This run uses the IHP SG13G2 PDK with a modified .lib file. The gates' delay, capacitance and power values were changed, so the results differ from those of the original IHP SG13G2. The other PDK files (.lef, .gds, wire RC) are unchanged.

File: config.mk
export PLATFORM = ihp-sg13g2
export DESIGN_NAME = muldiv_unit_flat
export DESIGN_NICKNAME = d
export VERILOG_FILES = /design/src/rtl/muldiv_unit_if.sv /design/src/rtl/muldiv_unit.sv /design/src/flat_wrapper.sv
export SDC_FILE = /design/constraint.sdc
export NUM_CORES = 1
export LEC_CHECK = 0
export ABC_AREA = 1
export BUFFER_PORTS_ARGS = -buffer_cell sg13g2_buf_2
export CAP_MARGIN = 5
export CORE_ASPECT_RATIO = 0.9
export CORE_MARGIN = 20
export CORE_UTILIZATION = 60
export DETAILED_ROUTE_END_ITERATION = 10
export GPL_ROUTABILITY_DRIVEN = 0
export LIB_FILES = /design/modified/sg13g2_stdcell_typ_1p20V_25C.lib
export PLACE_DENSITY = 0.8
export SYNTH_ARGS = -nofsm -noshare
export SYNTH_HDL_FRONTEND = slang
export SYNTH_SLANG_ARGS = --single-unit
File: constraint.sdc
create_clock -name clk -period 7.7 [get_ports clk]
set_input_delay 0.385 -clock clk [delete_from_list [all_inputs] [get_ports clk]]
set_output_delay 0.385 -clock clk [all_outputs]
set_load 0.005 [all_outputs]
File: src/rtl/muldiv_unit_if.sv
// Request/response bundle for the iterative multiply/divide unit.
// The master is the requester and the slave is muldiv_unit.
interface muldiv_unit_if #(
    parameter int unsigned DATA_WIDTH    = 32,
    parameter int unsigned OPCODE_LENGTH = 3
);
    logic                     in_valid;
    logic                     in_ready;
    logic [OPCODE_LENGTH-1:0] Operation;
    logic [DATA_WIDTH-1:0]    SrcA;
    logic [DATA_WIDTH-1:0]    SrcB;
    logic                     flush;
    logic                     out_valid;
    logic                     out_ready;
    logic [DATA_WIDTH-1:0]    Result;

    modport master (
        output in_valid, Operation, SrcA, SrcB, flush, out_ready,
        input  in_ready, out_valid, Result
    );

    modport slave (
        input  in_valid, Operation, SrcA, SrcB, flush, out_ready,
        output in_ready, out_valid, Result
    );
endinterface

File: src/rtl/muldiv_unit.sv
// RV32M-style multiply/divide unit: one radix-2 shift-add / restoring-divide step per cycle,
// operating on operand magnitudes with sign fix-up applied when the result is registered.
module muldiv_unit #(
    parameter int unsigned DATA_WIDTH    = 32,
    parameter int unsigned OPCODE_LENGTH = 3
) (
    input logic          clk,
    input logic          rst_n,
    muldiv_unit_if.slave bus
);
    localparam int unsigned W        = DATA_WIDTH;
    localparam int unsigned CntWidth = $clog2(DATA_WIDTH + 1);

    localparam logic [OPCODE_LENGTH-1:0] OpMul    = OPCODE_LENGTH'(0);
    localparam logic [OPCODE_LENGTH-1:0] OpMulh   = OPCODE_LENGTH'(1);
    localparam logic [OPCODE_LENGTH-1:0] OpMulhsu = OPCODE_LENGTH'(2);
    localparam logic [OPCODE_LENGTH-1:0] OpMulhu  = OPCODE_LENGTH'(3);
    localparam logic [OPCODE_LENGTH-1:0] OpDiv    = OPCODE_LENGTH'(4);
    localparam logic [OPCODE_LENGTH-1:0] OpDivu   = OPCODE_LENGTH'(5);
    localparam logic [OPCODE_LENGTH-1:0] OpRem    = OPCODE_LENGTH'(6);
    localparam logic [OPCODE_LENGTH-1:0] OpRemu   = OPCODE_LENGTH'(7);

    localparam logic [W-1:0] SignedMin = {1'b1, {(W - 1) {1'b0}}};

    typedef enum logic [1:0] {StIdle, StBusy, StDone} state_e;

    state_e                   state_q, state_d;
    logic [CntWidth-1:0]      cnt_q, cnt_d;
    logic [W-1:0]             acc_q, acc_d;
    logic [W-1:0]             lo_q, lo_d;
    logic [W-1:0]             opb_q, opb_d;
    logic [W-1:0]             result_q, result_d;
    logic [OPCODE_LENGTH-1:0] op_q, op_d;
    logic                     a_neg_q, a_neg_d;
    logic                     b_neg_q, b_neg_d;

    // Incoming request decode
    logic         in_is_div, in_div_zero, in_ovf, fast_path;
    logic         in_signed_a, in_signed_b, in_a_neg, in_b_neg;
    logic [W-1:0] mag_a, mag_b, fast_result;

    always_comb begin
        in_is_div   = bus.Operation[2];
        in_div_zero = in_is_div && (bus.SrcB == '0);
        in_ovf      = in_is_div && !bus.Operation[0] && (bus.SrcA == SignedMin) &&
                      (bus.SrcB == '1);
        fast_path   = in_div_zero || in_ovf;
        in_signed_a = (bus.Operation == OpMulh) || (bus.Operation == OpMulhsu) ||
                      (bus.Operation == OpDiv)  || (bus.Operation == OpRem);
        in_signed_b = (bus.Operation == OpMulh) || (bus.Operation == OpDiv) ||
                      (bus.Operation == OpRem);
        in_a_neg    = in_signed_a && bus.SrcA[W-1];
        in_b_neg    = in_signed_b && bus.SrcB[W-1];
        mag_a       = in_a_neg ? -bus.SrcA : bus.SrcA;
        mag_b       = in_b_neg ? -bus.SrcB : bus.SrcB;
        if (in_div_zero) begin
            fast_result = bus.Operation[1] ? bus.SrcA : '1;
        end else begin
            fast_result = bus.Operation[1] ? '0 : SignedMin;
        end
    end

    // One iteration step; acc holds product-high / remainder, lo holds multiplier / quotient
    logic [W:0]     mul_sum, rem_sh, trial;
    logic [W-1:0]   iter_acc, iter_lo;
    logic [2*W-1:0] prod, prod_s;
    logic [W-1:0]   quo_s, rem_s, final_result;

    always_comb begin
        mul_sum = {1'b0, acc_q} + ({1'b0, opb_q} & {(W + 1) {lo_q[0]}});
        rem_sh  = {acc_q, lo_q[W-1]};
        trial   = rem_sh - {1'b0, opb_q};
        if (op_q[2]) begin
            if (!trial[W]) begin
                iter_acc = trial[W-1:0];
                iter_lo  = {lo_q[W-2:0], 1'b1};
            end else begin
                iter_acc = rem_sh[W-1:0];
                iter_lo  = {lo_q[W-2:0], 1'b0};
            end
        end else begin
            iter_acc = mul_sum[W:1];
            iter_lo  = {mul_sum[0], lo_q[W-1:1]};
        end

        prod   = {acc_q, lo_q};
        prod_s = (a_neg_q ^ b_neg_q) ? -prod : prod;
        quo_s  = (a_neg_q ^ b_neg_q) ? -lo_q : lo_q;
        rem_s  = a_neg_q ? -acc_q : acc_q;
        unique case (op_q)
            OpMul:                      final_result = prod_s[W-1:0];
            OpMulh, OpMulhsu, OpMulhu:  final_result = prod_s[2*W-1:W];
            OpDiv, OpDivu:              final_result = quo_s;
            OpRem, OpRemu:              final_result = rem_s;
            default:                    final_result = '0;
        endcase
    end

    always_comb begin
        state_d  = state_q;
        cnt_d    = cnt_q;
        acc_d    = acc_q;
        lo_d     = lo_q;
        opb_d    = opb_q;
        op_d     = op_q;
        a_neg_d  = a_neg_q;
        b_neg_d  = b_neg_q;
        result_d = result_q;
        unique case (state_q)
            StIdle: begin
                // flush in IDLE blocks acceptance even though in_ready stays high
                if (bus.in_valid && !bus.flush) begin
                    op_d = bus.Operation;
                    if (fast_path) begin
                        state_d  = StDone;
                        result_d = fast_result;
                    end else begin
                        state_d = StBusy;
                        cnt_d   = '0;
                        acc_d   = '0;
                        lo_d    = mag_a;
                        opb_d   = mag_b;
                        a_neg_d = in_a_neg;
                        b_neg_d = in_b_neg;
                    end
                end
            end
            StBusy: begin
                if (bus.flush) begin
                    state_d = StIdle;
                    cnt_d   = '0;
                end else if (cnt_q == CntWidth'(W)) begin
                    // W steps done; this extra cycle applies the sign fix-up
                    state_d  = StDone;
                    cnt_d    = '0;
                    result_d = final_result;
                end else begin
                    cnt_d = cnt_q + CntWidth'(1);
                    acc_d = iter_acc;
                    lo_d  = iter_lo;
                end
            end
            StDone: begin
                if (bus.flush || bus.out_ready) begin
                    state_d = StIdle;
                end
            end
            default: state_d = StIdle;
        endcase
    end

    always_ff @(posedge clk or negedge rst_n) begin
        if (!rst_n) begin
            state_q  <= StIdle;
            cnt_q    <= '0;
            acc_q    <= '0;
            lo_q     <= '0;
            opb_q    <= '0;
            result_q <= '0;
            op_q     <= '0;
            a_neg_q  <= 1'b0;
            b_neg_q  <= 1'b0;
        end else begin
            state_q  <= state_d;
            cnt_q    <= cnt_d;
            acc_q    <= acc_d;
            lo_q     <= lo_d;
            opb_q    <= opb_d;
            result_q <= result_d;
            op_q     <= op_d;
            a_neg_q  <= a_neg_d;
            b_neg_q  <= b_neg_d;
        end
    end

    assign bus.in_ready  = (state_q == StIdle);
    assign bus.out_valid = (state_q == StDone);
    assign bus.Result    = result_q;
endmodule

File: src/flat_wrapper.sv
// flat-port wrapper written by rule: the top's interface ports become plain ports
module muldiv_unit_flat 
#(
    parameter int unsigned DATA_WIDTH    = 32,
    parameter int unsigned OPCODE_LENGTH = 3
)
  (clk, rst_n, bus_in_valid, bus_Operation, bus_SrcA, bus_SrcB, bus_flush, bus_out_ready, bus_in_ready, bus_out_valid, bus_Result);
  muldiv_unit_if #(.DATA_WIDTH(DATA_WIDTH), .OPCODE_LENGTH(OPCODE_LENGTH)) bus_i ();
  input logic clk;
  input logic rst_n;
  input wire logic [$bits(bus_i.in_valid)-1:0] bus_in_valid;
  input wire logic [$bits(bus_i.Operation)-1:0] bus_Operation;
  input wire logic [$bits(bus_i.SrcA)-1:0] bus_SrcA;
  input wire logic [$bits(bus_i.SrcB)-1:0] bus_SrcB;
  input wire logic [$bits(bus_i.flush)-1:0] bus_flush;
  input wire logic [$bits(bus_i.out_ready)-1:0] bus_out_ready;
  output wire logic [$bits(bus_i.in_ready)-1:0] bus_in_ready;
  output wire logic [$bits(bus_i.out_valid)-1:0] bus_out_valid;
  output wire logic [$bits(bus_i.Result)-1:0] bus_Result;
  assign bus_i.in_valid = bus_in_valid;
  assign bus_i.Operation = bus_Operation;
  assign bus_i.SrcA = bus_SrcA;
  assign bus_i.SrcB = bus_SrcB;
  assign bus_i.flush = bus_flush;
  assign bus_i.out_ready = bus_out_ready;
  assign bus_in_ready = bus_i.in_ready;
  assign bus_out_valid = bus_i.out_valid;
  assign bus_Result = bus_i.Result;
  muldiv_unit #(.DATA_WIDTH(DATA_WIDTH), .OPCODE_LENGTH(OPCODE_LENGTH)) u_core (.clk(clk), .rst_n(rst_n), .bus(bus_i));
endmodule
File: ihp-sg13g2_excerpts/config.mk
# From ihp-sg13g2/config.mk (excerpt)
# The design's config.mk overrides what is set with ?=.
export DONT_USE_CELLS += \
sg13g2_lgcp_1 \
sg13g2_sighold \
sg13g2_slgcp_1 \
sg13g2_dfrbp_2
export MIN_ROUTING_LAYER    ?= Metal2
export MAX_ROUTING_LAYER    ?= Metal5
File: ihp-sg13g2_excerpts/tech.lef
# From ihp-sg13g2/lef/sg13g2_tech.lef (excerpt)
LAYER Metal1
  TYPE ROUTING ;
  DIRECTION HORIZONTAL ;
  PITCH 0.42 ;
  WIDTH 0.16 ;
END Metal1
LAYER Metal2
  TYPE ROUTING ;
  DIRECTION VERTICAL ;
  PITCH 0.48 ;
  WIDTH 0.20 ;
END Metal2
LAYER Metal3
  TYPE ROUTING ;
  DIRECTION HORIZONTAL ;
  PITCH 0.42 ;
  WIDTH 0.20 ;
END Metal3
LAYER Metal4
  TYPE ROUTING ;
  DIRECTION VERTICAL ;
  PITCH 0.48 ;
  WIDTH 0.20 ;
END Metal4
LAYER Metal5
  TYPE ROUTING ;
  DIRECTION HORIZONTAL ;
  PITCH 0.42 ;
  WIDTH 0.20 ;
END Metal5
# From ihp-sg13g2/lef/sg13g2_stdcell.lef (excerpt)
SITE CoreSite
  CLASS CORE ;
  SIZE 0.48 BY 3.78 ;
END CoreSite
File: ihp-sg13g2_excerpts/setRC.tcl
# From ihp-sg13g2/setRC.tcl (excerpt)
# kohm/um and pF/um, for estimates until the routed wires are extracted.
set_layer_rc -layer Metal2 -resistance 2.53519E-03 -capacitance 1.69121E-04
set_layer_rc -layer Metal3 -resistance 1.54329E-03 -capacitance 1.82832E-04
set_layer_rc -layer Metal4 -resistance 6.31424E-04 -capacitance 1.66454E-04
set_layer_rc -layer Metal5 -resistance 6.84051E-04 -capacitance 8.57431E-05
set_wire_rc -signal -resistance 2.07259E-03 -capacitance 1.73072E-04
set_wire_rc -clock -resistance 2.48603E-03 -capacitance 1.44812E-04
File: ihp-sg13g2_excerpts/modified/cells.lib
/* Modified .lib (not the original IHP SG13G2 values) */
/* An excerpt, not the whole library; the values are the modified ones that the flow read. Cells:
   for some kinds of gate, the type with the most instances after synthesis of run 1. It also covers
   part of the worst setup path after synthesis of run 1. Some of that path's arcs have their delay
   table, with only the index points near the path's slews and loads. Where several tables fit an
   arc's edges, the slowest sets its delay; tables that set no delay on this path are left out.
   Further tables are examples, with their first few index points only. Everything else is left out.
   */
/* /design/modified/sg13g2_stdcell_typ_1p20V_25C.lib (modified) */
library (sg13g2_stdcell_typ_1p20V_25C) {
  delay_model : table_lookup;
  capacitive_load_unit (1,pf);
  leakage_power_unit : "1pW";
  time_unit : "1ns";
  voltage_unit : "1V";
  nom_voltage : 1.2;
  power_lut_template (POWER_7x7ds1) {
    variable_1 : input_transition_time;
    variable_2 : total_output_net_capacitance;
  }
  lu_table_template (TIMING_DELAY_7x7ds1) {
    variable_1 : input_net_transition;
    variable_2 : total_output_net_capacitance;
  }
  power_lut_template (passive_POWER_7x1ds1) {
    variable_1 : input_transition_time;
  }
  cell (sg13g2_a21oi_1) {
    area : 9.072;
    cell_leakage_power : 140.807;
    pin (Y) {
      direction : "output";
      function : "!((A1*A2)+B1)";
      max_capacitance : 0.3;
      internal_power () {
        related_pin : "B1";
        rise_power (POWER_7x7ds1) {
          index_1 ("0.0186, 0.0966");
          index_2 ("0.001, 0.0234");
          values ( \
            "0.00308669, 0.00370255", \
            "0.00300488, 0.00336001" \
          );
        }
      }
    }
    pin (A1) {
      direction : "input";
      capacitance : 0.00247141;
    }
    pin (A2) {
      direction : "input";
      capacitance : 0.00250058;
    }
    pin (B1) {
      direction : "input";
      capacitance : 0.0023602;
    }
  }
  cell (sg13g2_a21oi_2) {
    area : 14.5152;
    pin (Y) {
      direction : "output";
      function : "!((A1*A2)+B1)";
      max_capacitance : 0.6;
      timing () {
        related_pin : "A1";
        timing_sense : negative_unate;
        timing_type : combinational;
        cell_fall (TIMING_DELAY_7x7ds1) {
          index_1 ("0.0186, 0.0966, 0.174");
          index_2 ("0.001, 0.0468");
          values ( \
            "0.0382602, 0.141647", \
            "0.0675473, 0.1862", \
            "0.0855052, 0.225238" \
          );
        }
      }
    }
    pin (A1) {
      direction : "input";
      capacitance : 0.00476669;
    }
    pin (A2) {
      direction : "input";
      capacitance : 0.00498583;
    }
    pin (B1) {
      direction : "input";
      capacitance : 0.00462489;
    }
  }
  cell (sg13g2_and2_1) {
    area : 9.072;
    cell_leakage_power : 126.601;
    pin (X) {
      direction : "output";
      function : "(A*B)";
      max_capacitance : 0.3;
      timing () {
        related_pin : "A";
        timing_sense : positive_unate;
        timing_type : combinational;
        cell_rise (TIMING_DELAY_7x7ds1) {
          index_1 ("0.0186, 0.0966");
          index_2 ("0.001, 0.0234");
          values ( \
            "0.0861867, 0.175607", \
            "0.128033, 0.218719" \
          );
        }
      }
    }
    pin (A) {
      direction : "input";
      capacitance : 0.0019832;
    }
    pin (B) {
      direction : "input";
      capacitance : 0.00197817;
    }
  }
  cell (sg13g2_buf_1) {
    area : 7.2576;
    cell_leakage_power : 121.349;
    pin (X) {
      direction : "output";
      function : "A";
      max_capacitance : 0.3;
    }
    pin (A) {
      direction : "input";
      capacitance : 0.00239919;
    }
  }
  cell (sg13g2_buf_16) {
    area : 45.36;
    pin (X) {
      direction : "output";
      function : "A";
      max_capacitance : 4.8;
      timing () {
        related_pin : "A";
        timing_sense : positive_unate;
        timing_type : combinational;
        cell_fall (TIMING_DELAY_7x7ds1) {
          index_1 ("0.0186, 0.0966");
          index_2 ("0.001, 0.3744");
          values ( \
            "0.0896345, 0.183975", \
            "0.142223, 0.238401" \
          );
        }
      }
    }
    pin (A) {
      direction : "input";
      capacitance : 0.0180729;
    }
  }
  cell (sg13g2_dfrbpq_1) {
    area : 48.9888;
    cell_leakage_power : 459.464;
    pin (Q) {
      direction : "output";
      function : "IQ";
      max_capacitance : 0.3;
      timing () {
        related_pin : "CLK";
        timing_sense : non_unate;
        timing_type : rising_edge;
        cell_rise (TIMING_DELAY_7x7ds1) {
          index_1 ("0.0186, 0.0966, 0.174");
          index_2 ("0.001, 0.0234");
          values ( \
            "0.192264, 0.272514", \
            "0.238476, 0.319433", \
            "0.270049, 0.350857" \
          );
        }
      }
    }
    pin (CLK) {
      direction : "input";
      capacitance : 0.00232653;
      internal_power () {
        rise_power (passive_POWER_7x1ds1) {
          index_1 ("0.0186, 0.0966");
          values ( \
            "0.0127038, 0.0122596" \
          );
        }
      }
    }
    pin (D) {
      direction : "input";
      capacitance : 0.00119248;
    }
    pin (RESET_B) {
      direction : "input";
      capacitance : 0.00427279;
    }
    ff (IQ,IQN) {
      clear : "RESET_B'";
      clocked_on : "CLK";
      next_state : "D";
    }
  }
  cell (sg13g2_inv_1) {
    area : 5.4432;
    cell_leakage_power : 85.0543;
    pin (Y) {
      direction : "output";
      function : "!(A)";
      max_capacitance : 0.3;
      timing () {
        related_pin : "A";
        timing_sense : negative_unate;
        timing_type : combinational;
        cell_rise (TIMING_DELAY_7x7ds1) {
          index_1 ("0.0186, 0.0966");
          index_2 ("0.001, 0.0234");
          values ( \
            "0.0341374, 0.140929", \
            "0.0661234, 0.211449" \
          );
        }
      }
    }
    pin (A) {
      direction : "input";
      capacitance : 0.00246601;
    }
  }
  cell (sg13g2_inv_4) {
    area : 10.8864;
    pin (Y) {
      direction : "output";
      function : "!(A)";
      max_capacitance : 1.2;
      timing () {
        related_pin : "A";
        timing_sense : negative_unate;
        timing_type : combinational;
        cell_fall (TIMING_DELAY_7x7ds1) {
          index_1 ("0.0186, 0.0966, 0.174");
          index_2 ("0.001, 0.0936");
          values ( \
            "0.0269992, 0.11971", \
            "0.0530873, 0.195344", \
            "0.0662903, 0.251701" \
          );
        }
      }
    }
    pin (A) {
      direction : "input";
      capacitance : 0.00965015;
    }
  }
  cell (sg13g2_mux2_1) {
    area : 18.144;
    cell_leakage_power : 263.583;
    pin (X) {
      direction : "output";
      function : "(!S*A0)+(S*A1)";
      max_capacitance : 0.3;
      timing () {
        related_pin : "A0";
        timing_sense : positive_unate;
        timing_type : combinational;
        cell_rise (TIMING_DELAY_7x7ds1) {
          index_1 ("0.0186, 0.0966, 0.174");
          index_2 ("0.001, 0.0234");
          values ( \
            "0.0863164, 0.163473", \
            "0.125117, 0.202637", \
            "0.151521, 0.230016" \
          );
        }
      }
    }
    pin (A0) {
      direction : "input";
      capacitance : 0.00264152;
    }
    pin (A1) {
      direction : "input";
      capacitance : 0.00274038;
    }
    pin (S) {
      direction : "input";
      capacitance : 0.00479779;
    }
  }
  cell (sg13g2_nand2_1) {
    area : 7.2576;
    cell_leakage_power : 84.4954;
    pin (Y) {
      direction : "output";
      function : "!(A*B)";
      max_capacitance : 0.3;
      internal_power () {
        related_pin : "B";
        rise_power (POWER_7x7ds1) {
          index_1 ("0.0186, 0.0966");
          index_2 ("0.001, 0.0234");
          values ( \
            "0.00180306, 0.00193944", \
            "0.00166205, 0.00181361" \
          );
        }
      }
    }
    pin (A) {
      direction : "input";
      capacitance : 0.00196243;
    }
    pin (B) {
      direction : "input";
      capacitance : 0.00202512;
    }
  }
  cell (sg13g2_nand3b_1) {
    area : 12.7008;
    pin (Y) {
      direction : "output";
      function : "!(!A_N*B*C)";
      max_capacitance : 0.3;
      timing () {
        related_pin : "C";
        timing_sense : negative_unate;
        timing_type : combinational;
        cell_fall (TIMING_DELAY_7x7ds1) {
          index_1 ("0.0186, 0.0966, 0.174");
          index_2 ("0.001, 0.0234");
          values ( \
            "0.0783051, 0.255204", \
            "0.110788, 0.295036", \
            "0.132509, 0.328936" \
          );
        }
      }
    }
    pin (A_N) {
      direction : "input";
      capacitance : 0.00151134;
    }
    pin (B) {
      direction : "input";
      capacitance : 0.0020217;
    }
    pin (C) {
      direction : "input";
      capacitance : 0.00203309;
    }
  }
  cell (sg13g2_nor2_1) {
    area : 7.2576;
    cell_leakage_power : 110.288;
    pin (Y) {
      direction : "output";
      function : "!(A+B)";
      max_capacitance : 0.3;
    }
    pin (A) {
      direction : "input";
      capacitance : 0.00252376;
    }
    pin (B) {
      direction : "input";
      capacitance : 0.00242282;
    }
  }
  cell (sg13g2_nor2_2) {
    area : 10.8864;
    pin (Y) {
      direction : "output";
      function : "!(A+B)";
      max_capacitance : 0.3;
      timing () {
        related_pin : "B";
        timing_sense : negative_unate;
        timing_type : combinational;
        cell_rise (TIMING_DELAY_7x7ds1) {
          index_1 ("0.0186, 0.0966, 0.174, 0.3294");
          index_2 ("0.001, 0.0234");
          values ( \
            "0.0543566, 0.173805", \
            "0.0902736, 0.233174", \
            "0.108756, 0.282823", \
            "0.134387, 0.358745" \
          );
        }
      }
    }
    pin (A) {
      direction : "input";
      capacitance : 0.00481676;
    }
    pin (B) {
      direction : "input";
      capacitance : 0.00465159;
    }
  }
  cell (sg13g2_o21ai_1) {
    area : 9.072;
    cell_leakage_power : 146.902;
    pin (Y) {
      direction : "output";
      function : "!((A1+A2)*B1)";
      max_capacitance : 0.3;
      timing () {
        related_pin : "B1";
        timing_sense : negative_unate;
        timing_type : combinational;
        when : "(!A1 * A2)";
        cell_fall (TIMING_DELAY_7x7ds1) {
          index_1 ("0.0186, 0.0966, 0.174");
          index_2 ("0.001, 0.0234");
          values ( \
            "0.0415242, 0.170573", \
            "0.0697934, 0.224271", \
            "0.0848048, 0.270175" \
          );
        }
      }
    }
    pin (A1) {
      direction : "input";
      capacitance : 0.00357384;
    }
    pin (A2) {
      direction : "input";
      capacitance : 0.00354104;
    }
    pin (B1) {
      direction : "input";
      capacitance : 0.00340221;
    }
  }
  cell (sg13g2_or2_1) {
    area : 9.072;
    cell_leakage_power : 143.619;
    pin (X) {
      direction : "output";
      function : "(A+B)";
      max_capacitance : 0.3;
      timing () {
        related_pin : "A";
        timing_sense : positive_unate;
        timing_type : combinational;
        cell_rise (TIMING_DELAY_7x7ds1) {
          index_1 ("0.0186, 0.0966, 0.174");
          index_2 ("0.001, 0.0234, 0.039");
          values ( \
            "0.077786, 0.168831, 0.228768", \
            "0.129072, 0.220839, 0.280849", \
            "0.162146, 0.255112, 0.315066" \
          );
        }
      }
    }
    pin (A) {
      direction : "input";
      capacitance : 0.00202437;
    }
    pin (B) {
      direction : "input";
      capacitance : 0.00188364;
    }
  }
  cell (sg13g2_xnor2_1) {
    area : 14.5152;
    cell_leakage_power : 220.087;
    pin (Y) {
      direction : "output";
      function : "!(A^B)";
      max_capacitance : 0.3;
      timing () {
        related_pin : "A";
        timing_sense : non_unate;
        timing_type : combinational;
        cell_rise (TIMING_DELAY_7x7ds1) {
          index_1 ("0.0186, 0.0966");
          index_2 ("0.001, 0.0234, 0.039");
          values ( \
            "0.0745227, 0.255389, 0.378595", \
            "0.112255, 0.299459, 0.423164" \
          );
        }
      }
    }
    pin (A) {
      direction : "input";
      capacitance : 0.00427256;
    }
    pin (B) {
      direction : "input";
      capacitance : 0.00386712;
    }
  }
}
The following results are with the modified .lib, not the original.
# Word level (Yosys, flattened, before mapping)
# Index checks and enable logic that the tools add are counted.
# totals
reg_bits,141
out_inout_bits,34
# op_classes
n_addsub,8
eq_ne,24
mux,39
n_bitwise,3
reduce_logical,29
# op_table
op,count
32-bit two-way mux,22
32-bit one-hot mux with 2 select lines,3
32-bit negation,4
32-bit one-hot mux with 4 select lines,1
"32-bit equality test, second input constant",2
64-bit two-way mux,1
64-bit negation,1
32-bit by 33-bit adder with 33-bit output,1
32-bit by 33-bit bitwise AND with 33-bit output,1
33-bit by 32-bit subtractor with 33-bit output,1
32-bit logical NOT,1
6-bit two-way mux,4
"3-bit equality test, second input constant",6
6-bit one-hot mux with 2 select lines,1
2-bit two-way mux,5
5-bit AND reduction,2
"3-bit by 2-bit equality test with 1-bit output, second input constant",3
3-bit AND reduction,3
"2-bit by 1-bit inequality test with 1-bit output, second input constant",4
1-bit logical AND,7
1-bit logical OR,7
"6-bit by 1-bit adder with 6-bit output, second input constant",1
"3-bit by 1-bit equality test with 1-bit output, second input constant",2
"6-bit equality test, second input constant",1
15 further kinds,19

# Depth between registers and ports, before layout
# Gate-level depths: netlist of run 1.
# logic_depth
depth_word,9
ltp_mapped,41
depth_no_buf,39

# Least setup slack after synthesis of run 1
# Ideal clock, no wire load.
# synth_path
kind,in2reg
startpoint,input bus_SrcB[2]
endpoint,register u_core.lo_q[19]
setup_time_ns,0.158
t_arrival_ns,4.308
required_ns,7.542
slack_ns,3.234
cell_stages,35
path_buffers,9
cell_sequence,inv_1 > nand3b_1 > nand2b_1 > inv_2 > nand3_1 > nor2_2 > nand3_1 > nor2_2 > nand2b_1 > nor2_2 > nand2b_2 > nand3b_1 > buf_2 > nand3b_1 > buf_2 > nand3b_1 > buf_2 > nand3b_1 > buf_2 > nand3b_1 > buf_2 > nand3b_1 > nor2_2 > nand4_1 > buf_2 > nand2b_1 > nand2_2 > a21oi_2 > buf_4 > nand2_2 > inv_4 > buf_16 > buf_8 > nand2_2 > o21ai_1
# synth_between
elab_chain_len,5
word_cells_on_any_way,7
classes_between,eq/ne: 2; reduce/logical: 5
# synth_rtl
item,line_no,text
"start, declared",flat_wrapper.sv:14,input wire logic [$bits(bus_i.SrcB)-1:0] bus_SrcB;
32-bit equality test / 32-bit logical NOT (equally long branches),"muldiv_unit.sv:46, muldiv_unit.sv:44",
"1-bit logical AND, on equally long branches","muldiv_unit.sv:45, muldiv_unit.sv:44",
1-bit logical OR *,muldiv_unit.sv:47,fast_path = in_div_zero || in_ovf;
2-bit inequality test (no source line) *,n/a,
5-bit AND reduction (no source line) *,n/a,
"end signal, assigned",muldiv_unit.sv:167,lo_q <= lo_d;
"end, declared",muldiv_unit.sv:30,"logic [W-1:0] lo_q, lo_d;"
# Mark *: on every way between the ends. The rest lies on a longest branch, timed or not.
# A chain may end at the register's enable or synchronous reset.

# Worst setup path after layout of run 1
# layout_path
startpoint,register u_core.lo_q[0]
endpoint,"register u_core.result_q[6], in the netlist u_core.bus.Result[6]"
# layout_between
elab_chain_len,6
word_cells_on_any_way,8
classes_between,add/sub: 2; mux: 6
# layout_rtl
item,line_no,text
64-bit negation / 32-bit negation (equally long branches),"muldiv_unit.sv:87, muldiv_unit.sv:88",
64-bit two-way mux / 32-bit two-way mux (equally long branches),"muldiv_unit.sv:87, muldiv_unit.sv:88",
32-bit one-hot mux with 4 select lines *,muldiv_unit.sv:90,unique case (op_q)
32-bit two-way mux *,muldiv_unit.sv:132,end else if (cnt_q == CntWidth'(W)) begin
32-bit two-way mux *,muldiv_unit.sv:129,if (bus.flush) begin
32-bit one-hot mux with 2 select lines *,muldiv_unit.sv:109,unique case (state_q)
"end signal, assigned",muldiv_unit.sv:169,result_q <= result_d;
"end, declared",muldiv_unit.sv:32,"logic [W-1:0] result_q, result_d;"
# Mark *: on every way between the ends. The rest lies on a longest branch, timed or not. The select of a mux whose other input is x is not followed.

# Cells and area after synthesis of run 1, for the excerpt's cell types
# synth_cells_by_type
cell_type,count,total_area_um2
nand2_1,425,3084.5
inv_1,290,1578.5
a21oi_1,287,2603.7
o21ai_1,248,2249.9
nor2_1,183,1328.1
dfrbpq_1,141,6907.4
buf_1,117,849.1
xnor2_1,87,1262.8
nor2_2,27,293.9
nand3b_1,25,317.5
and2_1,11,99.8
inv_4,6,65.3
or2_1,5,45.4
buf_16,4,181.4
mux2_1,4,72.6
a21oi_2,1,14.5
other types (22),435,4764.3
all cells,2296,25718.8

# Cell delays on the worst setup path before layout of run 1
# Ideal clock, no wire load.
# synth_launch
kind,in2reg
input_arrival_ns,0.3850
# synth_path_arcs
cell_type,arc,edges,input_transition_ns,fanout,load_pF,cell_delay_ns,t_out_ns
inv_1,A->Y,fall->rise,0.0000,2,0.0064,0.0501,0.4351
nand3b_1,C->Y,rise->fall,0.0504,2,0.0034,0.1112,0.5463
nand2b_1,A_N->Y,fall->fall,0.0765,2,0.0067,0.1447,0.6910
inv_2,A->Y,fall->rise,0.0726,2,0.0045,0.0586,0.7496
nand3_1,A->Y,rise->fall,0.0450,2,0.0065,0.1128,0.8624
nor2_2,B->Y,fall->rise,0.1061,3,0.0069,0.1313,0.9937
nand3_1,A->Y,rise->fall,0.1077,2,0.0065,0.1410,1.1346
nor2_2,B->Y,fall->rise,0.1177,2,0.0046,0.1198,1.2544
nand2b_1,B->Y,rise->fall,0.0961,2,0.0065,0.1132,1.3676
nor2_2,B->Y,fall->rise,0.0760,2,0.0064,0.1136,1.4812
nand2b_2,B->Y,rise->fall,0.0951,3,0.0068,0.0825,1.5636
nand3b_1,A_N->Y,fall->fall,0.0606,1,0.0027,0.1349,1.6986
(+11 left out),n/a,n/a,n/a,n/a,n/a,n/a,n/a
nand4_1,A->Y,rise->fall,0.1052,1,0.0027,0.1298,3.2566
buf_2,A->X,fall->fall,0.1057,3,0.0080,0.1558,3.4124
nand2b_1,A_N->Y,fall->fall,0.0408,2,0.0071,0.1272,3.5396
nand2_2,B->Y,fall->rise,0.0941,2,0.0097,0.0831,3.6227
a21oi_2,A1->Y,rise->fall,0.0610,1,0.0038,0.0609,3.6837
buf_4,A->X,fall->fall,0.0499,7,0.0201,0.1289,3.8126
nand2_2,A->Y,fall->rise,0.0444,2,0.0190,0.0726,3.8852
inv_4,A->Y,rise->fall,0.0757,2,0.0215,0.0747,3.9598
buf_16,A->X,fall->fall,0.0531,10,0.0752,0.1318,4.0917
buf_8,A->X,fall->fall,0.0439,10,0.0374,0.1250,4.2166
nand2_2,A->Y,fall->rise,0.0430,1,0.0035,0.0393,4.2560
o21ai_1,B1->Y,rise->fall,0.0446,1,0.0012,0.0522,4.3081
# synth_path_end
t_arrival_ns,4.3081
required_ns,7.5420
slack_ns,3.2338

The following results are with the modified .lib, not the original.
==> impl_summary.md, run 1 <==
Logic synthesis
The number of warnings issued by yosys is 1. The number of distinct library cell variants in the gate-level netlist after synthesis is 38. Synthesis produced 2296 cells. The synthesized design contains 141 register bits. The number of nets in the synthesized netlist is 2368. Summed over its instances, the top area cell type makes up 26.86% of the synthesized netlist area.

The average cell area after synthesis is 11.20 sq um. The biggest area contributor in the post-synthesis netlist is sg13g2_dfrbpq_1. The combined area of all synthesized cells is 0.02572 sq mm. For this run, the register share of the synthesized area comes to 26.86%. In the post-synthesis netlist, the biggest area contributors are sg13g2_dfrbpq_1, sg13g2_nand2_1, sg13g2_a21oi_1.

Timing
The post-route fraction of the period consumed by the critical path is 72.30%. For the pin with the worst max-slew slack, the measured transition is 1.198 ns. The max-slew violation count is 0. Setup repair after global routing left no endpoint under its margin. After routing, the total negative slack on setup checks comes to 0 ns.

The total count of hold-check failures in the final report is 0. Static timing analysis puts the maximum clock frequency at 179.6 MHz. The number of max-fanout violations in the final report is 1. The number of endpoints failing setup at the final stage is 0.

The worst slew margin relative to its limit is 52.24%. The clock arrives with 0.01196 ns of skew. After layout, the minimum clock period comes to 5.567 ns.

Placed design
Once detailed placement completed, the half-perimeter wirelength came to 48290 um. In this run the tool buffered the top-level ports with 105 buffer cells. The number of cells after detailed placement is 2392.

CTS
After clock tree synthesis, the setup repair step added 0 buffers. Counting every sink on the clock net gives 141. The clock-pin slew reported for the worst setup and hold paths after clock tree synthesis is 0.04 ns. In this run the deepest clock path goes through 3 buffers. The number of H-tree levels is 5.

TritonCTS built the clock tree. At the later pin of the worst-skew pair, clock insertion delay measures 0.58 ns. CTS placed an instance of sg13g2_buf_8 at the clock tree root. Post-CTS repair changed the size of 0 cells.

The number of clock buffers added by TritonCTS is 49. The count of hold buffers inserted by post-cts repair is 0.

Floorplanning
The die covers 0.06105 sq mm. In this run the count of I/O pins placed on the die edge is 106. Measured along the y axis, the die boundary spans 236.4 um. The inserted tap cell count is 0. The initial core utilization is 61.22%. The placeable core area is 0.04201 sq mm. From left edge to right edge, the die measures 258.2 um.

After floorplanning, the core was divided into 51 placement rows.

Global routing
The total global routing track utilization is 13.01%. The via count of the first global-routing pass is 14790. Entering global routing, the biggest net connects 17 pins.

The first-pass GRT wire length is 94860 um. The sum of overflow across all layers after global routing is 0. The initial antenna violation count is 0.

Worst setup path
The largest single stage delay on the critical path is 0.32 ns. Tracing the worst setup path back leads to its startpoint at u_core.lo_q[0]. The worst setup path is of the reg2reg kind. The cell repeated most along the worst path is sg13g2_nor2_2. The arrival time of the worst setup path is 5.99 ns. The slowest stage of the critical path is the sg13g2_buf_1 cell. At the worst endpoint, the required time is 8.12 ns. In this run the critical register-to-register path is launched from u_core.lo_q[0]. Along the worst path, the maximum fanout reaches 8. STA classifies the critical path endpoint as a flop. The nature of the critical path startpoint is a flop.

Power and ir drop
The peak ir drop on the vdd network is 10260 uV. Summing internal, switching and leakage power gives 5.852 mW. The leakage dissipation is 1502 nW. The power density over the cells is 211.8 mW/mm^2.

Layout
After filler insertion, the fill cell instance count of the layout stands at 2355. The fraction of layout instances using a drive strength above 1 is 9.902%. The number of diodes added for antenna fixing is 0. The register cell area after layout is 0.006907 sq mm.

The post-synthesis to final-layout area growth is 7.435%. After the flow finishes, the layout carries non-filler instances totaling 2454. The area of the multi-input gates is 0.01520 sq mm. The number of nets at the end of the flow is 2515. The post-layout utilization of the core is 65.78%.

Min path
The worst hold path belongs to the class in2reg. The worst hold path startpoint is bus_out_ready.

Drt
The number of optimization iterations in the first detailed-route pass is 5. Dividing the detail-routed wire length by the instance count gives 24.69 um. The number of DRC violations after detailed routing is 0. The detail route stage leaves a number of antenna-violating nets equal to 0. Dividing the detail-routed via count by the number of cells gives 6.482. The starting DRC count in detailed routing is 1099. The detailed router placed 15910 vias in this run. The final layout contains routed wiring with a total length of 60600 um.

Run
Max-cap violations in this run came to 0.

Status
The flow ran to the end, but the final reports show violations. The checks that failed: max-fanout violations.
cells in the final DEF (no fill, tap or decap), types with 24 or more instances in the layout:
cell type        count
sg13g2_nand2_2      39
sg13g2_nand3b_1     25
sg13g2_nor2_1      183
sg13g2_a21oi_1     287
sg13g2_xnor2_1      87
sg13g2_nand2b_1     43
sg13g2_nor2_2       27
sg13g2_a21o_1       24
sg13g2_nor3_1       41
sg13g2_nand2_1     425
sg13g2_buf_1       169
sg13g2_a22oi_1      56
sg13g2_nand3_1      94
sg13g2_o21ai_1     248
sg13g2_dfrbpq_1    141
sg13g2_inv_1       303
sg13g2_buf_8        35
sg13g2_buf_2       105
through the flow:
stage	setup slack [ns]	cell area (sq um)	hold WS, ns
after floorplan	3.234	25720	0.3201
after global placement	2.087	26060	0.3452
after detailed placement	1.875	26060	0.3438
after CTS	2.253	27630	0.03986
after global routing	1.595	27630	0.02356
final	2.133	27630	0.06946
flip-flops by register name, summed over array words and instances, names as in the netlist:
name	count
u_core.cnt_q	6
u_core.acc_q	32
u_core.a_neg_q	1
u_core.op_q	3
u_core.opb_q	32
u_core.state_q	2
u_core.bus.Result	32
u_core.b_neg_q	1
u_core.lo_q	32
cells by family (layout without fill, tap and decap cells):
kind of cell           Yosys count  after routing  share of synthesized area [%]
AO/OA/AOI/OAI                  619            619                          22.64
XOR/XNOR                       109            109                          6.152
buffers and inverters          485            643                          14.03
flip-flops                     141            141                          26.86
multiplexers                     4              4                         0.2822
AND/OR/NAND/NOR                938            938                          30.03
power by group:
group	switching, mW	internal [mW]
logic	1.60	1.16
registers	0.201	1.66
clock network	0.291	0.931
total	2.09	3.76
cells in the mapped netlist, drive strengths merged:
| cell | instances |
|---|---|
| nand2 | 464 |
| inv | 305 |
| a21oi | 288 |
| o21ai | 248 |
| nor2 | 210 |
| buf | 180 |
| dfrbpq | 141 |
| nand3 | 94 |
| xnor2 | 87 |
| a22oi | 56 |
| nand2b | 45 |
| nor3 | 42 |
| nand3b | 25 |
| a21o | 24 |
| xor2 | 22 |
| nand4 | 17 |
| and2 | 11 |
| nor2b | 11 |
| nor4 | 9 |
| or2 | 5 |
| mux2 | 4 |
| a221oi | 3 |
| and3 | 3 |
| and4 | 1 |
| or3 | 1 |
critical path: cells and delay by family, from the launching register on:
kind	cells	cell delay, ns
AO/OA/AOI/OAI	4	0.47
buffers and inverters	4	0.80
XOR/XNOR	1	0.14
flip-flops	1	0.29
AND/OR/NAND/NOR	24	3.67
area by class of cell:
type / count / area share (%)
Clock buffer: 49 / 5.443
Clock inverter: 13 / 0.2561
Inverter: 305 / 6.225
Multi-Input combinational cell: 1670 / 55.02
Sequential cell: 141 / 25.00
Timing Repair Buffer: 276 / 8.056
worst paths after layout:
path	endpoint	slack, ns	cells past startpoint
max in group asynchronous	u_core.acc_q[12]	6.05	5
min in group asynchronous	u_core.bus.Result[29]	0.13	1
worst max-delay path	u_core.bus.Result[6]	2.13	33
worst min register to register	u_core.cnt_q[0]	0.36	1
worst min-delay path	u_core.state_q[1]	0.07	3
worst max register to register	u_core.bus.Result[6]	2.13	33
routing by layer:
metal / wire length [um] / track usage [%] / up-vias
Metal1: - / - / 7836
Metal4: 5133 / 0.4159 / 9
Metal2: 29490 / 32.89 / 7180
Metal5: 72 / 0 / -
Metal3: 25900 / 20.13 / 883
(Power assumes the default switching activity.)
==> inputs of run 2 (changes only) <==
==> constraint.sdc (replaced) <==
create_clock -name clk -period 5.45 [get_ports clk]
set_input_delay 0.2725 -clock clk [delete_from_list [all_inputs] [get_ports clk]]
set_output_delay 0.2725 -clock clk [all_outputs]
set_load 0.005 [all_outputs]
The following results are with the modified .lib, not the original.
==> run 2 against run 1 <==
The run still ends with max-fanout violations unresolved. Non-clock buffer count rose by 64. Combinational power rose by 48%. Routed wire length rose by 1.5%. Design area rose by 2.8%. Power rose by 44%. Via count rose by 0.75%. Critical path type unchanged. Largest cell class unchanged. Highest routed layer unchanged.
==> impl_summary.md, run 2 (synthesis results as in run 1) <==
Status
The run finished, with violations left. The final reports fail on max-fanout violations.

CTS
The later pin in the worst-skew pair is clocked with a latency of 0.57 ns. Clock-pin slew was measured on the worst setup and hold paths at 0.04 ns. The H-tree generated during clock tree synthesis spans 5 levels. Counting along the longest clock path gives a buffer depth of 3. The root buffer cell is sg13g2_buf_8. The sink count of the clock tree is 141. In this run, CTS created clock tree buffers numbering 49. The CTS tree is done.

Layout
In the final design database the tool counted 2579 nets. The post-synthesis to final-layout area growth is 10.44%. After the flow finishes, the layout carries non-filler instances totaling 2518. In the layout the commonest cells are sg13g2_nand2_1, sg13g2_inv_1, sg13g2_a21oi_1, sg13g2_o21ai_1, sg13g2_buf_1.

The repair_antennas step left the layout with diodes totalling 0. The commonest non-fill, non-tap cell in the layout is sg13g2_nand2_1. The post-route netlist has 11.32% of its cells at a drive strength greater than 1.

Timing
The worst clock skew is 0.008005 ns. The worst path uses 96.42% of the clock period. The total count of hold-check failures in the final report is 0. The smallest clock period supported by the final layout is computed as 5.255 ns. The number of max-fanout violations in the final report is 1. For the pin with the worst max-slew slack, the measured transition is 0.6585 ns. The max-slew violation count is 0.

The final critical-path setup slack is 0.1953 ns. The worst pin sits at a relative slew slack of 73.74%. Setup violations remaining at the end of the flow were counted as 0. The achievable frequency is 190.3 MHz.

Power and ir drop
The clock network accounts for 20.2% of the total power. The share of power burned in combinational logic is 48.7%. The switching share of power is 35.46%. The internal portion of the total power is 5.449 mW. The peak ir drop on the vdd network is 17040 uV.

The share of total power dissipated in sequential elements is 31.1%. The switching power summed over all nets is 2.994 mW. Dividing total power by cell area gives a power density of 297.3 mW/mm^2. For this design the static power due to leakage is 1431 nW.

Drt
The starting DRC count in detailed routing is 1167. The number of DRC violations after detailed routing is 0. The total length of routed wires is 61510 um.

The number of optimization iterations in the first detailed-route pass is 5. Wire segments on Metal4 add up to 4860 um in the final route. The routed design uses 25620 um of Metal3 wire. The detailed router put a total of 30980 um of wire on Metal2. The via count is 16030. The average wire per cell in the routed design is 24.43 um. Once detail routing completed, the nets flagged for antenna violations numbered 0. Using the TritonRoute via totals, the vias-per-cell ratio works out to 6.365.

Worst setup path
The top fanout value on the critical path is 5. Data on the critical path arrives at its endpoint at 5.68 ns. The library cell contributing the largest single delay on the critical path is sg13g2_nor4_2. The worst setup path is launched from a flop.

STA classifies the critical path endpoint as a flop. The worst stage delay on the critical path is 0.33 ns. The required arrival time at the worst endpoint is 5.88 ns. The setup path with the least slack is of type reg2reg. The minimum setup slack among reg-to-reg paths is 0.20 ns. The cell depth of the worst flop-to-flop path is 33.

The cell repeated most along the worst path is sg13g2_nor2_2.

Floorplanning
The area of the die is 0.06105 sq mm. 106 I/O pins were placed. The die height is 236.4 um. The floorplan has 51 rows.

The floorplan step set the die width to 258.2 um. The inserted tap cell count is 0. The initial core utilization is 61.22%. In this run the standard cell core region covers 0.04201 sq mm.

Global routing
The initial antenna violation count is 0. The first global-routing pass estimated 95530 um of wire. The via count of the first global-routing pass came to 14890. The total global routing track utilization is 13.00%. Entering global routing, the biggest net connects 17 pins. The sum of overflow across all layers after global routing is 0.

Min path
The class of the most critical hold timing path is in2reg. Along the worst hold path, the cell count comes to 3.

Run
Across the run, the number of max-cap violations was 0.

Placed design
The post-DP HPWL is 48730 um. At the placement stage, the worst setup path has a slack of 0.2007 ns. The number of input and output port buffers inserted is 105. The number of cells after detailed placement is 2413.
run 2: changes by cell type in the layout (fill, tap and decap cells not counted), moves of 4 or more:
cell and delta:
sg13g2_nand2_2 +5, sg13g2_buf_1 +31, sg13g2_buf_4 +4, sg13g2_a21oi_1 -4
sg13g2_buf_8 +9, sg13g2_nand2_1 -5, sg13g2_buf_2 +15, sg13g2_a21oi_2 +4
sg13g2_dlygate4sd3_1 +5
run 2: power groups by stage:
stage | clock [mW] | combinational (mW) | sequential, mW
global placement | 0 | 3.77 | 2.63
floorplan | 0 | 3.17 | 2.47
detailed placement | 0 | 3.90 | 2.63
CTS | 1.71 | 3.95 | 2.62
global route | 1.76 | 4.53 | 2.67
finish | 1.71 | 4.11 | 2.62
run 2: cell type report:
class                      count  area (sq um)
clock buffer                  49          1504
clock inverter                13         70.76
inverter                     305          1727
fill                        2295         13600
multi-input combinational   1670         15260
sequential                   141          6909
timing repair buffer         340          2939
run 2: path summary, 6_finish.rpt:
kind / startpoint / to
max: u_core.lo_q[0] / u_core.bus.Result[22]
min: bus_Operation[0] / u_core.op_q[0]
max reg2reg: u_core.lo_q[0] / u_core.bus.Result[22]
min reg2reg: u_core.cnt_q[0] / u_core.cnt_q[0]
max in group asynchronous: rst_n / u_core.acc_q[8]
min in group asynchronous: rst_n / u_core.state_q[0]
run 2: critical path, delay by kind of cell (launching register included):
kind                   cells  cell delay [ns]
and+or+nand+nor           23             3.67
DFF                        1             0.25
AOI/OAI and AO/OA          5             0.63
buffers and inverters      5             0.55
run 2: timing repair:
action | 4_1_cts | 5_1_grt
hold buffers | 5 | 0
setup buffers | 0 | 38
setup endpoints to repair | 0 | 128
gates resized for setup | 0 | 35
hold endpoints to repair | 7 | 0
run 2: through the flow:
| stage | total power [mW] | hold slack (ns) | TNS [ns] | util (%) | instance area [sq um] |
|---|---|---|---|---|---|
| floorplan | 5.642 | 0.3201 | 0 | - | 25720 |
| global route | 8.957 | 0.01570 | -1.502 | 67.62 | 28410 |
| global placement | 6.398 | 0.3427 | 0 | 62.66 | 26320 |
| finish | 8.445 | 0.04308 | 0 | 67.62 | 28410 |
| CTS | 8.278 | 0.01003 | 0 | 66.60 | 27980 |
| detailed placement | 6.533 | 0.3564 | 0 | 62.66 | 26320 |
run 2: metal layers:
layer   vias up  part of all wire (%)  track usage [%]
Metal1     7962                     -                -
Metal2     7282                    50            32.96
Metal3      777                    42            19.72
Metal4        6                   7.9           0.8247
Metal5        -                 0.094                0
==> inputs of run 3 (changes only) <==
--- a/config.mk
+++ b/config.mk
@@ -6,7 +6,7 @@
 export NUM_CORES = 1
 export LEC_CHECK = 0
 export ABC_AREA = 1
-export BUFFER_PORTS_ARGS = -buffer_cell sg13g2_buf_2
+export BUFFER_PORTS_ARGS = -buffer_cell sg13g2_buf_4
 export CAP_MARGIN = 5
 export CORE_ASPECT_RATIO = 0.9
 export CORE_MARGIN = 20
==> constraint.sdc (replaced) <==
create_clock -name clk -period 5.45 [get_ports clk]
set_input_delay 1.09 -clock clk [delete_from_list [all_inputs] [get_ports clk]]
set_output_delay 1.09 -clock clk [all_outputs]
set_load 0.005 [all_outputs]
The following results are with the modified .lib, not the original.
==> run 3 against run 2 <==
The run still ends with max-fanout violations unresolved. Worst hold slack better by 0.31 ns. Core utilization increased by 3.4 points. Cell count grew 0.56%. Critical endpoint is now u_core.a_neg_q. Setup slack got worse by 0.085 ns. Sequential cell count unchanged. Design area increased by 5.0%. Highest routed layer unchanged.
==> impl_summary.md, run 3 (synthesis results as in run 1) <==
Timing
The final hold slack is 0.3566 ns. The final critical delay including setup and external delays is 5.340 ns. Across the routed clock network, the largest skew measured is 0.008083 ns. The max-slew violation count is 0.

The final critical-path setup slack is 0.1101 ns. The transition time at the pin with the least slew margin is 0.5997 ns. Setup violations remaining at the end of the flow were counted as 0. The total count of hold-check failures in the final report is 0. Dividing the final minimum period by the clock period gives 97.98%.

The worst slew margin relative to its limit is 76.08%. The number of max-fanout violations in the final report was 1. The final setup TNS is 0 ns. Setup repair after global routing could not meet its margin everywhere. The achievable frequency is 187.3 MHz.

Worst setup path
The nature of the critical path startpoint is an input port. The kind of end point of the critical path is a flop. The startpoint of the worst register-to-register path is u_core.lo_q[0]. The worst stage delay on the critical path is 0.21 ns. The cell depth of the worst flop-to-flop path is 33. The slowest stage of the critical path is the sg13g2_nand4_1 cell.

The worst setup path is of the in2reg kind. The minimum setup slack among reg-to-reg paths is 0.33 ns. The required arrival time at the worst endpoint is 5.83 ns. The capture point of the worst reg-to-reg path is u_core.bus.Result[22].

The arrival time of the worst setup path is 5.72 ns. The top fanout value on the critical path is 7.

Layout
The fraction of layout instances using a drive strength above 1 is 12.72%. The top cell types in the final layout, fill and taps aside, are sg13g2_nand2_1, sg13g2_inv_1, sg13g2_a21oi_1, sg13g2_o21ai_1, sg13g2_buf_1. The filler cells instantiated in the layout total 2083. The register cell area after layout is 0.006911 sq mm. The library cell used most frequently in the layout, excluding fill and tap cells, is sg13g2_nand2_1.

The area of the multi-input gates is 0.01528 sq mm. After the last flow step, the layout net total stands at 2593. The number of diodes added for antenna fixing is 0.

The post-route standard cell area excluding fillers is 0.02981 sq mm. The post-synthesis to final-layout area growth is 15.91%.

Floorplanning
The initial core utilization is 61.22%. The total number of placement rows is 51. Pin placement for this block handled 106 I/O pins. The die height is 236.4 um. The die covers 0.06105 sq mm. The inserted tap cell count is 0.

The total area inside the core boundary comes to 0.04201 sq mm. The width of the die is 258.2 um.

Global routing
The via count of the first global-routing pass is 15090. The first global-routing pass estimated 97060 um of wire. Entering global routing, the biggest net connects 17 pins. The initial antenna violation count was 0.

For this run the aggregate overflow at the end of global routing stands at 0. The total global routing track utilization is 13.23%.

CTS
The number of H-tree levels is 5. The root buffer cell is sg13g2_buf_8. The CTS tree is done. Clock-pin slew was measured on the worst setup and hold paths at 0.04 ns. The number of hold buffers added after CTS was 0.

Counting along the longest clock path gives a buffer depth of 3. The clock reaches the later pin of the worst-skew pair after 0.58 ns. The tree built by TritonCTS fans out to 141 sinks. The number of clock buffers added by TritonCTS is 49.

Status
The run finished, with violations left. The checks that failed: max-fanout violations.

Drt
Summed over all layers, the routed wires come to 63420 um. Dividing the detail-routed via count by the number of cells gives 6.468. After the first detailed-routing iteration, the DRC count stood at 1242. The number of optimization iterations in the first detailed-route pass is 5. The number of nets still failing antenna checks after routing is 0. Dividing the detail-routed wire length by the instance count gives 25.05 um.

The routed layout has 16380 vias. The number of DRC violations after detailed routing is 0.

Min path
The path with the worst hold slack has its endpoint at u_core.cnt_q[0]. The class of the most critical hold timing path is reg2reg. The startpoint identified for the worst hold timing path is u_core.cnt_q[0]. The depth of the worst hold-timing path is 1.

Power and ir drop
In this run the static leakage power is 1370 nW. IR analysis of the VDD net gives a maximum drop of 13630 uV. Power spread over the standard cell area amounts to 297.6 mW/mm^2.

Placed design
The placed standard-cell area is 0.02725 sq mm. The worst-case setup slack after placement is -0.2387 ns. Input and output buffers added on the ports amount to 105. Detailed placement ended at an HPWL of 49310 um.

Run
The max-cap violation count is 0.
[run 3: worst max-delay path: cells and delay by family]
family | cells | cell delay [ns]
AO/OA/AOI/OAI | 1 | 0.09
buffers and inverters | 7 | 0.74
AND/OR/NAND/NOR | 29 | 3.80
[run 3: per-layer routing]
| layer | up-vias | routed length (um) | global-route usage [%] |
|---|---|---|---|
| Metal1 | 7977 | - | - |
| Metal2 | 7536 | 31360 | 33.46 |
| Metal3 | 853 | 26450 | 20.31 |
| Metal4 | 10 | 5543 | 0.5881 |
| Metal5 | - | 61 | 0 |
[run 3: per-stage QoR]
stage,std cells,utilization [%],power [mW]
finish,2532,70.97,8.872
global route,2532,70.97,9.382
CTS,2505,68.62,8.466
detailed placement,2443,64.87,6.727
global placement,2442,64.85,6.576
floorplan,2296,-,5.642
[run 3: final cells by class]
class | instances | area share, %
clock inverters | 13 | 0.2373
flip-flops and latches | 141 | 23.18
repair buffers | 354 | 14.45
multi-input cells | 1670 | 51.27
clock buffers | 49 | 5.045
inverters | 305 | 5.818
[run 3: worst max path at each step]
stage | from | end | cells after the start
2_1_floorplan | bus_SrcB[2] | u_core.lo_q[19] | 35
6_report | bus_SrcA[1] | u_core.a_neg_q | 37
5_1_grt | bus_SrcA[1] | u_core.acc_q[21] | 37
4_1_cts | u_core.lo_q[0] | u_core.bus.Result[6] | 32
3_5_place_dp | bus_SrcA[3] | u_core.acc_q[2] | 37
3_3_place_gp | bus_SrcA[3] | u_core.bus.Result[29] | 37
[run 3: timing repair]
action,4_1_cts,5_1_grt
setup endpoints to repair,0,125
setup buffers,0,29
resized for setup,0,97
[run 3: power by group]
part           internal, mW  switching (mW)
clock network          1.31           0.393
registers              2.35           0.292
logic                  2.14            2.38
total                  5.80            3.07
